$ cat src/rtl/data_mem_bridge.sv
// data_mem_bridge
// Turns the core's single-cycle data-memory access into one registered
// valid/ready request on the external data bus. The core is held on Stall
// until the matching response returns. A watchdog abandons accesses that
// take too long. Bus errors and timeouts are reported on Fault and FaultSticky.
//
// Ports
//   clk, reset          system clock (rising edge), synchronous active-high reset
//   MemEn/MemWrite      core access request and direction (1 = store)
//   ByteEn/MemAdr       byte lanes and byte address from the core
//   MemWriteData        lane-positioned store data
//   MemReadData         load data; valid only in the completion cycle, 0 for stores
//   Stall               hold the core; combinational so the issue cycle stalls too
//   Fault/FaultSticky   per-access failure pulse / failure flag held until reset
//   BusReq*             latched request towards the bus (address word aligned)
//   BusResp*            bus response; BusRespError qualifies BusRespValid
//
// state      | meaning
// -----------+-----------------------------------------------------------
// ST_IDLE    | no access outstanding; MemEn latches a new request
// ST_REQ     | BusReqValid high, waiting for BusReqReady
// ST_WAIT_RESP | request accepted, waiting for BusRespValid
// ST_DONE    | one cycle: result and Fault presented, Stall released
module data_mem_bridge #(
    parameter int BIT_COUNT      = 32,
    parameter int TIMEOUT_CYCLES = 64
) (
    input  logic                 clk,
    input  logic                 reset,
    input  logic                 MemEn,
    input  logic                 MemWrite,
    input  logic [3:0]           ByteEn,
    input  logic [BIT_COUNT-1:0] MemAdr,
    input  logic [31:0]          MemWriteData,
    output logic [31:0]          MemReadData,
    output logic                 Stall,
    output logic                 Fault,
    output logic                 FaultSticky,
    output logic                 BusReqValid,
    input  logic                 BusReqReady,
    output logic                 BusWrite,
    output logic [3:0]           BusByteEn,
    output logic [BIT_COUNT-1:0] BusAdr,
    output logic [31:0]          BusWriteData,
    input  logic                 BusRespValid,
    input  logic [31:0]          BusRespData,
    input  logic                 BusRespError
);

    generate
        if (BIT_COUNT != 32 && BIT_COUNT != 64) begin : g_bad_width
            $error("data_mem_bridge: BIT_COUNT must be 32 or 64");
        end
        if (TIMEOUT_CYCLES < 2) begin : g_bad_timeout
            $error("data_mem_bridge: TIMEOUT_CYCLES must be at least 2");
        end
    endgenerate

    // The counter never needs to hold more than TIMEOUT_CYCLES-1.
    localparam int CW = $clog2(TIMEOUT_CYCLES);
    localparam logic [CW-1:0] CNT_LAST = CW'(TIMEOUT_CYCLES - 1);

    typedef enum logic [1:0] {
        ST_IDLE,
        ST_REQ,
        ST_WAIT_RESP,
        ST_DONE
    } state_t;

    state_t                state, state_next;
    logic [CW-1:0]         cnt, cnt_next;
    logic                  write_q;
    logic [3:0]            be_q;
    logic [BIT_COUNT-1:0]  adr_q;
    logic [31:0]           wdata_q;
    logic [31:0]           rdata_q;
    logic                  err_q;
    logic                  sticky_q;

    logic                  timeout;
    logic                  finish;
    logic                  finish_err;
    logic [31:0]           finish_data;

    always_comb begin
        state_next  = state;
        cnt_next    = cnt;
        finish      = 1'b0;
        finish_err  = 1'b0;
        finish_data = '0;
        timeout     = (cnt == CNT_LAST);
        case (state)
            ST_IDLE: begin
                if (MemEn) begin
                    state_next = ST_REQ;
                    cnt_next   = '0;
                end
            end
            ST_REQ: begin
                cnt_next = cnt + 1'b1;
                // Responses are meaningless before acceptance and are ignored here.
                // On the last allowed cycle the watchdog wins over a late accept.
                if (timeout) begin
                    state_next = ST_DONE;
                    finish     = 1'b1;
                    finish_err = 1'b1;
                end else if (BusReqReady) begin
                    state_next = ST_WAIT_RESP;
                end
            end
            ST_WAIT_RESP: begin
                cnt_next = cnt + 1'b1;
                // A response on the timeout cycle still completes normally.
                if (BusRespValid) begin
                    state_next  = ST_DONE;
                    finish      = 1'b1;
                    finish_err  = BusRespError;
                    finish_data = write_q ? 32'h0 : BusRespData;
                end else if (timeout) begin
                    state_next = ST_DONE;
                    finish     = 1'b1;
                    finish_err = 1'b1;
                end
            end
            ST_DONE: begin
                state_next = ST_IDLE;
            end
            default: begin
                state_next = ST_IDLE;
            end
        endcase
    end

    always_ff @(posedge clk) begin
        if (reset) begin
            state    <= ST_IDLE;
            cnt      <= '0;
            write_q  <= 1'b0;
            be_q     <= '0;
            adr_q    <= '0;
            wdata_q  <= '0;
            rdata_q  <= '0;
            err_q    <= 1'b0;
            sticky_q <= 1'b0;
        end else begin
            state <= state_next;
            cnt   <= cnt_next;
            if (state == ST_IDLE && MemEn) begin
                write_q <= MemWrite;
                be_q    <= ByteEn;
                adr_q   <= MemAdr & ~BIT_COUNT'(3);
                wdata_q <= MemWriteData;
            end
            if (finish) begin
                rdata_q <= finish_data;
                err_q   <= finish_err;
                if (finish_err) begin
                    sticky_q <= 1'b1;
                end
            end
        end
    end

    assign Stall        = (state == ST_IDLE) ? MemEn : (state != ST_DONE);
    assign BusReqValid  = (state == ST_REQ);
    assign BusWrite     = write_q;
    assign BusByteEn    = be_q;
    assign BusAdr       = adr_q;
    assign BusWriteData = wdata_q;
    assign MemReadData  = (state == ST_DONE) ? rdata_q : 32'h0;
    assign Fault        = (state == ST_DONE) && err_q;
    assign FaultSticky  = sticky_q;

endmodule
$ cat config.mk
export PLATFORM = ihp-sg13g2
export DESIGN_NAME = data_mem_bridge
export DESIGN_NICKNAME = d
export VERILOG_FILES = /design/src/rtl/data_mem_bridge.sv
export SDC_FILE = /design/constraint.sdc
export NUM_CORES = 1
export LEC_CHECK = 0
export BUFFER_PORTS_ARGS = -buffer_cell sg13g2_buf_2
export CAP_MARGIN = 20
export CORE_MARGIN = 20
export CORE_UTILIZATION = 50
export CTS_BUF_LIST = sg13g2_buf_2 sg13g2_buf_4 sg13g2_buf_8
export DETAILED_ROUTE_END_ITERATION = 8
export HOLD_SLACK_MARGIN = 0.1
export PLACE_DENSITY = 0.83
export SETUP_SLACK_MARGIN = 0.2
export SLEW_MARGIN = 20
export SYNTH_ARGS = -nofsm -noshare
export SYNTH_HDL_FRONTEND = slang
export SYNTH_SLANG_ARGS = --single-unit
$ cat constraint.sdc
create_clock -name clk -period 1.5 [get_ports clk]
set_input_delay 0.075 -clock clk [delete_from_list [all_inputs] [get_ports clk]]
set_output_delay 0.075 -clock clk [all_outputs]
set_load 0.005 [all_outputs]
# ---- After elaboration in Yosys (flattened, before gate mapping)
# Cells that the tools add are included.
dict set report totals {
  output_inout_bits 105
  register_bits 109
  wordCells 44
}
dict set report classes {
  n_reduce_logical 8
  add_sub_neg 1
  n_mux 18
  eq_ne 8
}
# operator count
set op_table {}
lappend op_table {{$mux 32} 4}
lappend op_table {{$pmux 6 s2} 1}
lappend op_table {{$mux 2} 5}
lappend op_table {{$pmux 2 s4} 1}
lappend op_table {{$add 6x1->6 const B} 1}
lappend op_table {{$eq 6x6->1 const B} 1}
lappend op_table {{$mux 6} 1}
lappend op_table {{$eq 2x2->1 const B} 2}
lappend op_table {{$mux 1} 4}
lappend op_table {{$ne 2x2->1 const B} 2}
lappend op_table {{$pmux 1 s2} 2}
lappend op_table {{$reduce_and 2->1} 2}
lappend op_table {{$ne 3x1->1 const B} 1}
lappend op_table {{$ne 3x3->1 const B} 1}
lappend op_table {{$reduce_and 3->1} 1}
lappend op_table {{$eq 2x1->1 const B} 1}
lappend op_table {{$logic_and 1x1->1} 2}
lappend op_table {{$logic_not 2->1} 1}
lappend op_table {{$reduce_bool 2->1} 1}
lappend op_table {{$reduce_or 2->1} 1}

# ---- Logic depth before layout (Yosys ltp)
# Gate-level depths: netlist of the first run.
dict set report depth {
  depth_word 5
  mapped_depth 7
  mapped_depth_nobuf 5
}

# ---- Worst setup path before layout of the first run
# Ideal clock, no wire load.
dict set report synth_timing {
  path_kind {reg-to-reg}
  start {register cnt[1]}
  end {register rdata_q[10]}
  slack_ns 0.448
  synth_period_minus_slack_ns 1.052
  arrival_time_ns 0.934
  stages_incl_launch_ff 8
  setup_time_ns 0.118
  path_cell_list {dfrbpq_1 nand4_1 o21ai_1 a221oi_1 buf_4 buf_8 a22oi_1 inv_1}
}
dict set report synth_between {
  elab_chain_len 4
}
# item line_no
set synth_lines {}
lappend synth_lines {{from (decl)} 71} ;# logic [CW-1:0] cnt, cnt_next;
lappend synth_lines {{from (signal assigned)} 147} ;# cnt <= cnt_next;
lappend synth_lines {{$eq 6x6->1 (*)} 91} ;# timeout = (cnt == CNT_LAST);
lappend synth_lines {{$mux 1 (*)} {103, 119}}
lappend synth_lines {{$mux 1} 114} ;# if (BusRespValid) begin
lappend synth_lines {{$pmux 1 s2 (*)} 92} ;# case (state)
lappend synth_lines {{to (signal assigned)} 155} ;# rdata_q <= finish_data;
lappend synth_lines {{to (decl)} 76} ;# logic [31:0] rdata_q;
# Mark *: on every way between the ends. The rest lies on a longest branch, timed or not.
# A chain may end at the register's enable or synchronous reset.

# ---- Worst setup path in the final report of the first run
dict set report layout_timing {
  start {register state[1]}
  end {output MemReadData[31]}
}
dict set report layout_between {
  elab_chain_len 2
}
# item line_no
set layout_lines {}
lappend layout_lines {{from (decl)} 70} ;# state_t state, state_next;
lappend layout_lines {{from (signal assigned)} 146} ;# state <= state_next;
lappend layout_lines {{$eq 2x2->1} 170} ;# assign MemReadData = (state == ST_DONE) ? rdata_q : 32'h0;
lappend layout_lines {{$mux 32} 170}
lappend layout_lines {{to (decl)} 35} ;# output logic [31:0] MemReadData,
# No other way between the ends.

==> flow_summary_export.csv, run 1 <==
group,metric,value,unit
setup_path,cp_cell_sequence,"and2_2 > buf_2 > buf_2 > and2_1 > buf_2",
sta,relSlewSlack,88.9,%
logic_synthesis,ys_seq_area_share,61.4,%
route,detail_route.wl_per_cell,27.1,µm
setup_path,crit_path_top_delay_cell,"dfrbpq_2",
power_and_ir_drop,leakage,324,nW
sta,fin_ws,0.279,ns
setup_path,cp-start-kind,"flip-flop",
logic_synthesis,synth_cell_types,26,
power_and_ir_drop,p_per_area,469,nW/µm²
global_route,grt_pass1_vias,5239,
place,hpwl,16.8,mm
sta,tightest_slew,0.278,ns
layout,drive_gt1_share,26.3,%
clocking,cts.sinks,109,
setup_path,worstPathMaxFanout,7,
layout,layout_commonest_cell,"buf_2",
setup_path,critPathTopFamily,"buffers and inverters",
layout,nets,1074,
logic_synthesis,avgSynthCellArea,17.2,µm²
sta,slew_viol_final,0,
global_route,overflow,0,
clocking,h-tree-depth,4,
route,drc,0,
outcome,violations,"fanout limit",
place,place_congestion,0.576,
route,wl_metal3,9.69,mm
global_route,grt_max_degree,17,
power_and_ir_drop,power_switching,1.09,mW
global_route,grtUsageTotal,11.7,%
worst_hold_path,hold_path_class,"primary input to flip-flop",
sta,fin_crit,1.22,ns
flow_run,max_cap_violations,0,
route,routed-wl-metal4,2.14,mm
setup_path,critPathKind,"flip-flop to output port",
logic_synthesis,synth.cell_area,8700,µm²
power_and_ir_drop,ir_drop,8280,µV
sta,finalCritPeriodShare,81.4,%
floorplanning,start_util,51.4,%
route,finalWirelength,26.3,mm
clocking,cts.clk_slew.worst_paths,0.04,ns
power_and_ir_drop,p_sw_share,17.0,%
setup_path,required,1.42,ns
sta,rsz0062_at_grt,"true",
setup_path,cp.buffers_inverters,3,
layout,mostFrequentLayoutCells,"217 x buf_2, 139 x nand2_1, 109 x tiehi, 104 x dlygate4sd3_1, 103 x dfrbpq_1",
floorplanning,core,16900,µm²
floorplanning,die_area,29500,µm²
logic_synthesis,ys_ff_latch,109,
clocking,ctsLongestPathBuffers,2,
sta,drv_fanout,1,
sta,fmax,0.819,GHz
power_and_ir_drop,power_frac_comb,11.4,%
clocking,clockRootBuffer,"buf_4",
place,post-place-ws,0.0858,ns
place,port_buffers,207,
layout,diodes,0,
power_and_ir_drop,p_int,5.31,mW
route,initialDrtViolationCount,424,
floorplanning,die_h,172,µm
setup_path,crit_top_cell,"buf_2",
sta,fin_tns_setup,0,ns
clocking,cts_tree,"done",
layout,fillers,627,
power_and_ir_drop,p_clk_share,23.4,%
logic_synthesis,netlist_instances,507,
route,wl_metal2,14.4,mm
setup_path,arrival,1.15,ns
floorplanning,io_pins,212,
sta,hold_viol_final,0,
sta,setup_viol,0,
floorplanning,die_w,172,µm
setup_path,end_kind,"output port",
outcome,status,"finished with violations",
route,vias_per_cell,5.41,
route,ant_nets,0,
power_and_ir_drop,power_frac_seq,65.2,%
clocking,numCtsBuffers,17,
setup_path,cpPeakStageDelay,0.22,ns
floorplanning,rows,34,
route,routed.top_layer,"Metal4",
route,firstDrtPassIters,5,
floorplanning,nWellTaps,0,
sta,clock_skew,0.00411,ns
global_route,grt_pass1_wl,38.0,mm
route,num_vias,5234,
layout,synthToLayoutAreaGrowth,57.0,%
clocking,clkLatencyLatePin,0.34,ns
logic_synthesis,yosys_warnings,1,
global_route,grt_antenna_before_repair,0,
-- final timing paths --
check / start / endpoint / slack, ns / depth (start not counted)
setup / recovery: state[1] / MemReadData[31] / 0.28 / 5
hold / removal: BusRespData[22] / rdata_q[22] / 0.28 / 4
setup reg to reg: cnt[1] / rdata_q[16] / 0.28 / 8
hold reg to reg: BusAdr[18] / BusAdr[18] / 0.30 / 2
-- layout make-up --
class / count / area, µm² / share of cell area [%]
flip-flops and latches: 109 / 5350 / 39.2
tie cells: 111 / 806 / 5.90
multi-input cells: 325 / 2780 / 20.4
repair buffers: 369 / 4120 / 30.2
inverters: 34 / 185 / 1.36
clock buffers: 17 / 392 / 2.87
clock inverters: 3 / 16.3 / 0.120
-- flip-flops by register name, summed over array words and instances (netlist names) --
name and flops:
cnt 6, BusByteEn 4, BusWrite 1, BusWriteData 32, state 2, err_q 1, FaultSticky 1, rdata_q 32
BusAdr 30
-- routing by layer --
layer   up-vias  GRT usage [%]
Metal2     2391           33.1
Metal5        -              0
Metal4        0          0.751
Metal1     2552              -
Metal3      291           15.1
-- cells in the mapped netlist --
cell	number	area share, %
buf_4	1	0.17
a21oi_1	75	7.8
nor4_2	1	0.25
buf_1	26	2.2
nor2b_1	1	0.10
or3_1	1	0.15
dfrbpq_1	109	61
a22oi_1	32	4.0
buf_2	4	0.42
buf_8	6	1.6
nand2b_1	5	0.52
nor2_2	1	0.13
nand4_1	1	0.13
tiehi	1	0.083
nor2_1	10	0.83
nor3_1	4	0.42
and3_1	1	0.15
a221oi_1	2	0.33
nor2b_2	1	0.15
nand3_1	1	0.10
inv_1	34	2.1
tielo	1	0.083
o21ai_1	11	1.1
a21o_1	1	0.15
nand2_1	140	12
and2_1	37	3.9
-- stage by stage --
stage	std cells	hold slack, ns	total power [mW]	util [%]	instance area [µm²]
final	968	0.284	6.40	80.8	13600
after global routing	968	0.273	6.59	80.8	13600
after CTS	966	0.268	6.38	80.4	13600
after detailed placement	833	0.250	4.73	67.4	11400
after global placement	832	0.245	4.70	67.4	11400
after floorplan	616	0.181	4.45	-	9490
-- repair_timing --
item | CTS | global route
endpoints found under the hold margin | 105 | 0
hold buffers | 104 | 0
pin swaps | 4 | 5
gates cloned | 0 | 0
endpoints found under the setup margin | 50 | 94
gates resized for setup | 3 | 17
setup buffers | 9 | 2
-- worst min-delay path, delay by kind of cell --
family / cells / cell delay (ns)
AOI/OAI and AO/OA: 1 / 0.05
buffers and inverters: 3 / 0.45
-- logic make-up (layout without fill, tap and decap cells) --
logic type / count (synthesis) / in the layout / share of synthesized area, %
other: 2 / 111 / 0.167
AO/OA/AOI/OAI: 121 / 121 / 13.4
flip-flops: 109 / 109 / 61.4
buffers and inverters: 71 / 423 / 6.51
AND/OR/NAND/NOR: 204 / 204 / 18.5
-- power by group through the flow --
stage / Clock (mW) / Combinational [mW] / Sequential (mW)
after floorplan: 0 / 0.249 / 4.20
after global placement: 0 / 0.502 / 4.20
after detailed placement: 0 / 0.518 / 4.21
after CTS: 1.52 / 0.691 / 4.17
after global routing: 1.61 / 0.800 / 4.18
final: 1.50 / 0.733 / 4.17
Power figures use the tool's default switching activity.
==> run 2, diff against run 1 <==
- CORE_UTILIZATION: 50 -> 46
- PLACE_DENSITY: 0.83 -> 0.8
- clock period: 1.5 -> 1.07 ns (I/O delays scaled with it)
==> run 2 against run 1 <==
Against the previous run:
- clock-buffer cell count rose by 12
- via count rose by 9.7%
- final area rose by 21%
- highest routed layer unchanged
- cell count rose by 7.4%
- the flow finishes with violations (fanout limit, setup timing)
- sequential cell count did not move
- die area rose by 6.6%
==> flow_summary_export.csv, run 2 (synthesis gave the netlist of run 1 again) <==
group,metric,value,unit
setup_path,end_kind,"flip-flop",
sta,fmax,0.827,GHz
route,firstDrtPassIters,4,
floorplanning,die_h,177,µm
global_route,grt_pass1_vias,5694,
setup_path,arrival,1.43,ns
clocking,cts.sinks,109,
place,hpwl,17.6,mm
floorplanning,die_area,31500,µm²
global_route,grt_antenna_before_repair,0,
global_route,grt_pass1_wl,42.7,mm
sta,fin_ws,-0.139,ns
sta,fin_crit,1.21,ns
global_route,grt_max_degree,17,
floorplanning,rows,35,
sta,slew_viol_final,0,
floorplanning,io_pins,212,
sta,tightest_slew,0.248,ns
route,finalWirelength,32.6,mm
power_and_ir_drop,leakage,315,nW
flow_run,max_cap_violations,0,
clocking,clockRootBuffer,"buf_4",
floorplanning,die_w,177,µm
outcome,violations,"fanout limit, setup timing",
floorplanning,start_util,47.9,%
sta,rsz0062_at_grt,"true",
sta,drv_fanout,1,
clocking,ctsLongestPathBuffers,2,
sta,setup_viol,143,
layout,drive_gt1_share,48.5,%
clocking,cts_tree,"done",
setup_path,required,1.29,ns
route,num_vias,5742,
floorplanning,core,18200,µm²
route,vias_per_cell,5.52,
outcome,status,"finished with violations",
place,port_buffers,207,
place,post-place-ws,-0.102,ns
floorplanning,nWellTaps,0,
sta,timing.hold.ws,0.134,ns
global_route,grtUsageTotal,12.2,%
sta,relSlewSlack,90.1,%
layout,layout_commonest_cell,"buf_2",
route,ant_nets,0,
clocking,numCtsBuffers,17,
layout,mostFrequentLayoutCells,"235 x buf_2, 109 x tiehi, 105 x nand2_2, 105 x dlygate4sd3_1, 103 x dfrbpq_1",
clocking,h-tree-depth,4,
setup_path,worstPathMaxFanout,8,
setup_path,cp-start-kind,"flip-flop",
layout,synthToLayoutAreaGrowth,89.7,%
layout,fillers,439,
worst_hold_path,hold_path_class,"primary input to flip-flop",
route,drc,0,
place,place_congestion,0.582,
layout,nets,1134,
layout,diodes,0,
clocking,clkLatencyLatePin,0.35,ns
setup_path,critPathKind,"flip-flop to flip-flop",
sta,hold_viol_final,0,
clocking,cts.clk_slew.worst_paths,0.04,ns
route,detail_route.wl_per_cell,31.4,µm
power_and_ir_drop,ir_drop,12200,µV
sta,finalCritPeriodShare,113,%
global_route,overflow,0,
sta,clock_skew,0.00629,ns
power_and_ir_drop,p_per_area,615,nW/µm²
route,initialDrtViolationCount,388,
run 2: worst max-delay path, stage by stage, from the launching register on:
cell and delay [ns]:
dfrbpq_2 0.20, buf_8 0.08, buf_1 0.07, nor2b_2 0.10
a221oi_1 0.17, buf_2 0.15, buf_8 0.11, buf_1 0.07
a22oi_1 0.08, inv_1 0.05
run 2: what timing repair did:
action | CTS | global route
setup endpoints to repair | 142 | 144
pin swaps | 109 | 68
setup buffers | 31 | 10
resized for setup | 245 | 80
endpoints found under the hold margin | 106 | 0
hold buffers | 105 | 0
run 2: final cells by class:
class	instances	area, µm²	share of cell area [%]
clock buffers	29	501	3.04
inverters	34	185	1.12
flip-flops and latches	109	5350	32.4
tie cells	111	806	4.88
clock inverters	3	16.3	0.0990
multi-input cells	325	3580	21.7
repair buffers	429	6060	36.7
run 2: per-layer routing:
metal   wire length, µm  GRT usage (%)
Metal5                0              0
Metal4             2380           1.03
Metal2            18200           33.7
Metal3            12100           16.4
run 2: worst paths after layout:
check	start	to	cells after the start	slack, ns
min reg2reg	BusWriteData[11]	BusWriteData[11]	2	0.30
min	MemEn	cnt[0]	5	0.13
max	state[0]	rdata_q[0]	9	-0.14
max reg2reg	state[0]	rdata_q[0]	9	-0.14
run 2: where the power goes:
group	total [mW]	switching (mW)	internal [mW]
logic	1.87	0.767	1.10
clock network	2.41	1.06	1.35
registers	5.86	0.0956	5.77
total	10.1	1.92	8.22
run 2: stage by stage:
stage / instances / power (mW) / area, µm² / TNS, ns / utilization, %
after floorplan: 616 / 6.25 / 9520 / 0 / -
after global placement: 861 / 6.66 / 11700 / -0.719 / 64.4
after detailed placement: 862 / 6.70 / 11700 / -1.58 / 64.4
after CTS: 1030 / 9.80 / 15700 / -3.82 / 86.5
after global routing: 1040 / 10.4 / 16500 / -18.21 / 90.8
final: 1040 / 10.1 / 16500 / -10.95 / 90.8
